## src/rtl/fa_pkg.sv

```systemverilog
// -----------------------------------------------------------------------------
// fa_pkg
// Shared constants and types for the full adder slice.
//   A_IDX / B_IDX / CIN_IDX : bit positions of a, b, cin in the packed operand
//   SUM_IDX / COUT_IDX      : bit positions of sum, cout in the packed result
//   fa_in_t                 : packed operand {a, b, cin}
//   fa_out_t                : packed result  {cout, sum}
// -----------------------------------------------------------------------------
package fa_pkg;

   localparam int A_IDX    = 2;
   localparam int B_IDX    = 1;
   localparam int CIN_IDX  = 0;
   localparam int SUM_IDX  = 0;
   localparam int COUT_IDX = 1;

   typedef logic [2:0] fa_in_t;
   typedef logic [1:0] fa_out_t;

endpackage : fa_pkg

```

## src/rtl/half_adder.sv

```systemverilog
// -----------------------------------------------------------------------------
// half_adder
// One-bit half adder slice, purely combinational.
//   x, y : input operands
//   s    : sum   = x ^ y
//   c    : carry = x & y
// -----------------------------------------------------------------------------
module half_adder (
   input  logic x,
   input  logic y,
   output logic s,
   output logic c
);

   assign s = x ^ y;
   assign c = x & y;

endmodule : half_adder

```

## src/rtl/full_adder.sv

```systemverilog
// -----------------------------------------------------------------------------
// full_adder
// One-bit full adder built from two half adders, with an optional output
// register selected by OUTPUT_REG.
//   clk       : system clock, rising edge
//   rst       : synchronous, active-high reset
//   inputs    : operands {a, b, cin}
//   in_valid  : qualifies inputs
//   outputs   : result {cout, sum} = a + b + cin
//   out_valid : outputs hold a valid result
// OUTPUT_REG = 1 gives one cycle of latency; 0 gives a combinational path
// where out_valid = in_valid & ~rst and outputs ignore rst.
// -----------------------------------------------------------------------------
module full_adder
   import fa_pkg::*;
#(
   parameter bit OUTPUT_REG = 1'b1
) (
   input  logic       clk,
   input  logic       rst,
   input  logic [2:0] inputs,
   input  logic       in_valid,
   output logic [1:0] outputs,
   output logic       out_valid
);

   logic    w_s1;
   logic    w_c1;
   logic    w_sum;
   logic    w_c2;
   fa_out_t w_result;

   // First slice adds a and b; second folds in cin. The two carries can never
   // both be set, so an OR is enough to form cout.
   half_adder u_ha1 (
      .x (inputs[A_IDX]),
      .y (inputs[B_IDX]),
      .s (w_s1),
      .c (w_c1)
   );

   half_adder u_ha2 (
      .x (w_s1),
      .y (inputs[CIN_IDX]),
      .s (w_sum),
      .c (w_c2)
   );

   // NOTE: always_comb assigns a full default first so no latch can be
   // inferred if a bit is ever left unassigned on some path.
   always_comb begin
      w_result           = '0;
      w_result[SUM_IDX]  = w_sum;
      w_result[COUT_IDX] = w_c1 | w_c2;
   end

   generate
      if (OUTPUT_REG) begin : g_reg
         fa_out_t r_outputs;
         logic    r_out_valid;

         // NOTE: sequential state uses non-blocking assignments so every
         // register samples pre-edge values regardless of statement order.
         // Reset takes priority over in_valid; when idle the data register
         // holds, which also keeps X on idle inputs out of the result.
         always_ff @(posedge clk) begin
            if (rst) begin
               r_outputs   <= '0;
               r_out_valid <= 1'b0;
            end else if (in_valid) begin
               r_outputs   <= w_result;
               r_out_valid <= 1'b1;
            end else begin
               r_out_valid <= 1'b0;
            end
         end

         assign outputs   = r_outputs;
         assign out_valid = r_out_valid;
      end else begin : g_comb
         // Clock has no role on the combinational path.
         logic w_unused_clk;
         assign w_unused_clk = clk;

         assign outputs   = w_result;
         assign out_valid = in_valid & ~rst;
      end
   endgenerate

endmodule : full_adder

```

## config.mk

```make
export PLATFORM = ihp-sg13g2
export DESIGN_NAME = full_adder
export DESIGN_NICKNAME = d
export VERILOG_FILES = /design/src/rtl/fa_pkg.sv /design/src/rtl/half_adder.sv /design/src/rtl/full_adder.sv
export SDC_FILE = /design/constraint.sdc
export NUM_CORES = 1
export LEC_CHECK = 0
export BUFFER_PORTS_ARGS = -buffer_cell sg13g2_buf_2
export CAP_MARGIN = 20
export CORE_AREA = 25 25 88 91
export CTS_CLUSTER_DIAMETER = 150
export CTS_CLUSTER_SIZE = 7
export DETAILED_ROUTE_END_ITERATION = 16
export DIE_AREA = 0 0 113 116
export HOLD_SLACK_MARGIN = 0.1
export PLACE_DENSITY_LB_ADDON = 0.25
export SETUP_SLACK_MARGIN = 0.05
export SYNTH_ARGS = -nofsm -noshare
export SYNTH_HDL_FRONTEND = slang
export SYNTH_SLANG_ARGS = --single-unit
export TNS_END_PERCENT = 20
```

## constraint.sdc

```tcl
create_clock -name clk -period 0.95 [get_ports clk]
set_input_delay 0.19 -clock clk [delete_from_list [all_inputs] [get_ports clk]]
set_output_delay 0.19 -clock clk [all_outputs]
set_load 0.01 [all_outputs]
```

# Yosys cells after proc, flatten, opt, wreduce, memory -nomap -nowiden
# Cells that the tools add are included.
# op_classes
n_bitwise,5
muxes,1
# op_table
cell,n
$and A1 B1 Y1,2
$xor A1 B1 Y1,2
$mux W1,1
$or A1 B1 Y1,1
# word_totals
regBits,3
elab_cells,8
in_bits,6

# Depth between registers and ports, before layout
# logic_depth
ltp_word,3
ltp_mapped,3
ltp_nobuf,3

# By module
# Synthesis repeated with hierarchy kept, for this count alone.
# hier_totals
cells_unflattened,17
hier_area_um2,274.0
# by_module_without_submodules
module,n_inst,cells_each,area_each_um2
full_adder,1,13,226.8
half_adder,2,2,23.6

# Worst setup path before layout
# OpenSTA, ideal clock, no wires.
# synth_path
path_kind,input-to-reg
from,input port inputs[1]
to,register g_reg.r_outputs[0] (netlist: outputs[0])
t_required_ns,0.830
setup_time_ns,0.120
path_buffers,0
setup_slack_ns,0.366
stages,3
arrival_ns,0.464
cell_sequence,xnor2_1 -> or4_1 -> nand3_1
# synth_between
elab_chain_cells,2
# synth_rtl
element,line,source
"start, declared",full_adder.sv:21,"input logic [2:0] inputs,"
$xor A1 B1 Y1 (2 in a row),half_adder.sv:15,assign s = x ^ y;
"end signal, assigned",full_adder.sv:71,r_outputs <= w_result;
"end, declared",full_adder.sv:59,fa_out_t r_outputs;
# Every way passes these cells.
# A chain may end at the register's enable or synchronous reset.

# Worst setup path after layout
# layout_path
from,register g_reg.r_outputs[1] (netlist: outputs[1])
to,output port outputs[1]
# layout_rtl
element,line,source
"end, declared",full_adder.sv:23,"output logic [1:0] outputs,"
# No word-level cell between the ends.

==> summary.md <==
| Metric | Value |
|---|---|
| Placeable Area | `0.00401 mm^2` |
| Synth unique cells | `10` |
| Yosys warns | `1` |
| Largest family of logic cells by synthesized area | `simple AND/OR/NAND/NOR gates` |
| Tapcells | `0` |
| Total setup buffers inserted after CTS | `0` |
| XOR/XNOR share of the synthesized area | `between 5 and 6%` |
| Sw Ratio | `roughly a fifth` |
| Main flop type after synthesis | `dfrbpq_1` |
| Sequential power share | `56.6%` |
| Internal reg-to-reg setup slack | `approximately 0.50 ns` |
| Reg2Reg Depth | `2` |
| Final ANT Viol Nets | `0` |
| CTS tree | `built` |
| Synth top area cells | `dfrbpq_1 (55%), a21oi_1 (6.8%), nand3_1 (6.8%)` |
| WHS Endpoint | `out_valid` |
| Die Span Y | `~120 um` |
| Area delta synth->final | `44.9%` |
| Final core occ | `under 10%` |
| First-pass GRT wire length | `between 1 and 1.5 mm` |
| Top-count cell post-synth | `dfrbpq_1` |
| Post-synthesis sequential area ratio | `55.1%` |
| Drt wl/cell | `24.7 um` |
| Mean Syn Cell Area | `between 15 and 20 um^2` |
| Power share of the clock group | `about a third` |
| Post-synth top area share | `approximately 55%` |
| Root Buffer | `buf_2` |
| Initial antenna violation count | `0` |
| Post-synthesis simple-gate area fraction | `about a fifth` |
| DR iter-0 viols | `6` |
| Max-slew violations | `0` |
| Final hold vios | `0` |
| Vias in the first global route | `between 150 and 200` |
| Worst skew pair latency | `about 0.14 ns` |
| Worst Path Arrival | `0.42 ns` |
| Crit path time final | `just over 0.6 ns` |
| Placement Cell Area | `around 350 um^2` |
| Static Leak | `226 nW` |
| Crit path cell chain | `buf_2` |
| Status | `complete, no violations` |
| Max_cap viols | `0` |
| Row Count | `17` |
| CP required | `about 0.76 ns` |
| Synthesized flop and latch total | `3` |
| Clock Sinks | `3` |
| Synth cell count leaders | `dfrbpq_1 (3), a21oi_1 (2), inv_1 (2), nand3_1 (2), o21ai_1 (2)` |
| Post-DP HPWL | `slightly above 600 um` |
| Area leader, netlist | `dfrbpq_1` |
| Multi-input gate area | `just over 100 um^2` |
| Int Pwr | `0.260 mW` |
| Fillers | `about 310` |
| Fin nets | `37` |
| Critical path class | `flop to output pin` |
| Worst Path Max Fanout | `2` |
| Startpoint types | `flop` |
| Worst-Margin Slew | `between 0.09 and 0.1 ns` |
| CP Launch Point | `outputs[1]` |
| Pins over their fanout limit | `0` |
| First drt pass iteration count | `2` |
| GR Util All Layers | `less than 1%` |
| Pwr dens | `roughly 840 mW/mm^2` |
| Final non-filler cell area | `between 300 and 400 um^2` |
| Worst R2R End | `outputs[1]` |
| Diodes inserted | `0` |
| Remaining global-route overflow | `0` |
| Clk slew on worst S/H paths | `about 0.040 ns` |
| Rel. slew slack | `between 90 and 100%` |
| Clk_skew | `0 ns` |
| WL final | `741 um` |
| Cts repair resizes | `0` |
| Via density | `5.10` |
| Die extent in x | `around 110 um` |
| Compound-gate portion of the synthesized area | `a little over an eighth` |
| Critical path buffers and inverters | `1` |
| Share of cells above drive strength 1 | `a little over a third` |
| Final setup viols | `0` |
| Slowest CP cell | `dfrbpq_1` |
| Unrepaired setup endpoints after global routing | `false` |
| CP top delay family | `flip-flops` |
| Drt drc | `0` |
| Final WS setup | `~0.34 ns` |
| Number of cells produced by synthesis | `16` |
| Worst hold path type | `primary input to flop` |
| Netlist Area Pre-Place | `~270 um^2` |
| CP Capture Type | `output pin` |
| DIE AREA | `around 0.013 mm^2` |
| Initial Util | `roughly 6.7%` |
| Maximum vdd ir drop | `roughly 0.0022 V` |
| Switch Pwr | `roughly 0.063 mW` |
| CTS H-tree lvls | `1` |
| Total power | `~0.32 mW` |
| Fmax | `~1600 MHz` |
| Inserted Clock Buffers | `3` |
| Min-delay src | `rst` |
| CTS Hold Bufs | `0` |
| Port-buffer cells | `8` |
| Setup_tns | `0 ns` |
| Seq. cell area | `about 150 um^2` |
| Largest net degree at the start of global routing | `5` |
| Comb pwr share | `under 10%` |
| Clock buffer depth | `2` |
| Worst slack, placed | `between 0.2 and 0.3 ns` |
| Via count | `153` |
| Gpl congestion | `between 0.4 and 0.5` |
| Crit-path max cell delay | `0.19 ns` |
| Period Utilization, post-route | `a little under two thirds` |
| Worst Hold Depth | `2` |
| Mux share of post-synthesis cell area | `0%` |
| Reg-to-Reg Start | `outputs[1]` |
| Io pins | `9` |
==> cells by family after synthesis <==
| kind of cell | count (synthesis) |
|---|---|
| AND/OR/NAND/NOR | 5 |
| AO/OA/AOI/OAI | 4 |
| flip-flops | 3 |
| buffers and inverters | 2 |
| XOR/XNOR | 1 |
| other | 1 |
==> how the worst max path moves through the flow <==
stage               cells past startpoint         end
global placement                        4  outputs[0]
global route                            1  outputs[0]
floorplan                               3  outputs[0]
CTS                                     1  outputs[0]
detailed placement                      4  outputs[0]
finish                                  1  outputs[1]
==> through the flow <==
| stage | hold WS, ns | cells |
|---|---|---|
| floorplan | 0.243 | 18 |
| global placement | 0.324 | 26 |
| detailed placement | 0.326 | 26 |
| CTS | 0.185 | 30 |
| global route | 0.182 | 30 |
| finish | 0.185 | 30 |
==> state kept, by name, summed over array words and instances, names as in the netlist <==
signal and flops:
out_valid 1, outputs 2
==> power groups by stage <==
| stage | Clock (mW) | Combinational, mW | Sequential [mW] |
|---|---|---|---|
| 2_1_floorplan | 0 | 0.0105 | 0.186 |
| 4_1_cts | 0.111 | 0.0320 | 0.183 |
| 3_3_place_gp | 0 | 0.0316 | 0.185 |
| 6_report | 0.109 | 0.0314 | 0.183 |
| 5_1_grt | 0.122 | 0.0354 | 0.184 |
| 3_5_place_dp | 0 | 0.0317 | 0.185 |
==> cell type report <==
class                   instances  share of cell area [%]
clock inverters                 1                    1.41
repair buffers                  8                    18.8
tie cells                       3                    5.63
flip-flops and latches          3                    38.0
inverters                       2                    2.82
multi-input cells              10                    26.3
clock buffers                   3                    7.04
==> cells in the final DEF, fill, tap and decap left out <==
cell type   n
o21ai_1     2
xnor2_1     1
or4_1       1
tiehi       3
a21oi_1     2
inv_1       3
nand4_1     1
nor2_1      1
nand3_1     2
dfrbpq_1    3
buf_2      11
==> routing by layer <==
layer | track usage, % | vias to the layer above | routed length, um
Metal3 | 2.32 | 0 | 471
Metal4 | 0 | 0 | 0
Metal1 | - | 83 | -
Metal2 | 1.27 | 70 | 270
Metal5 | 0 | - | 0
Note: power is estimated with default switching activity, not from simulation.
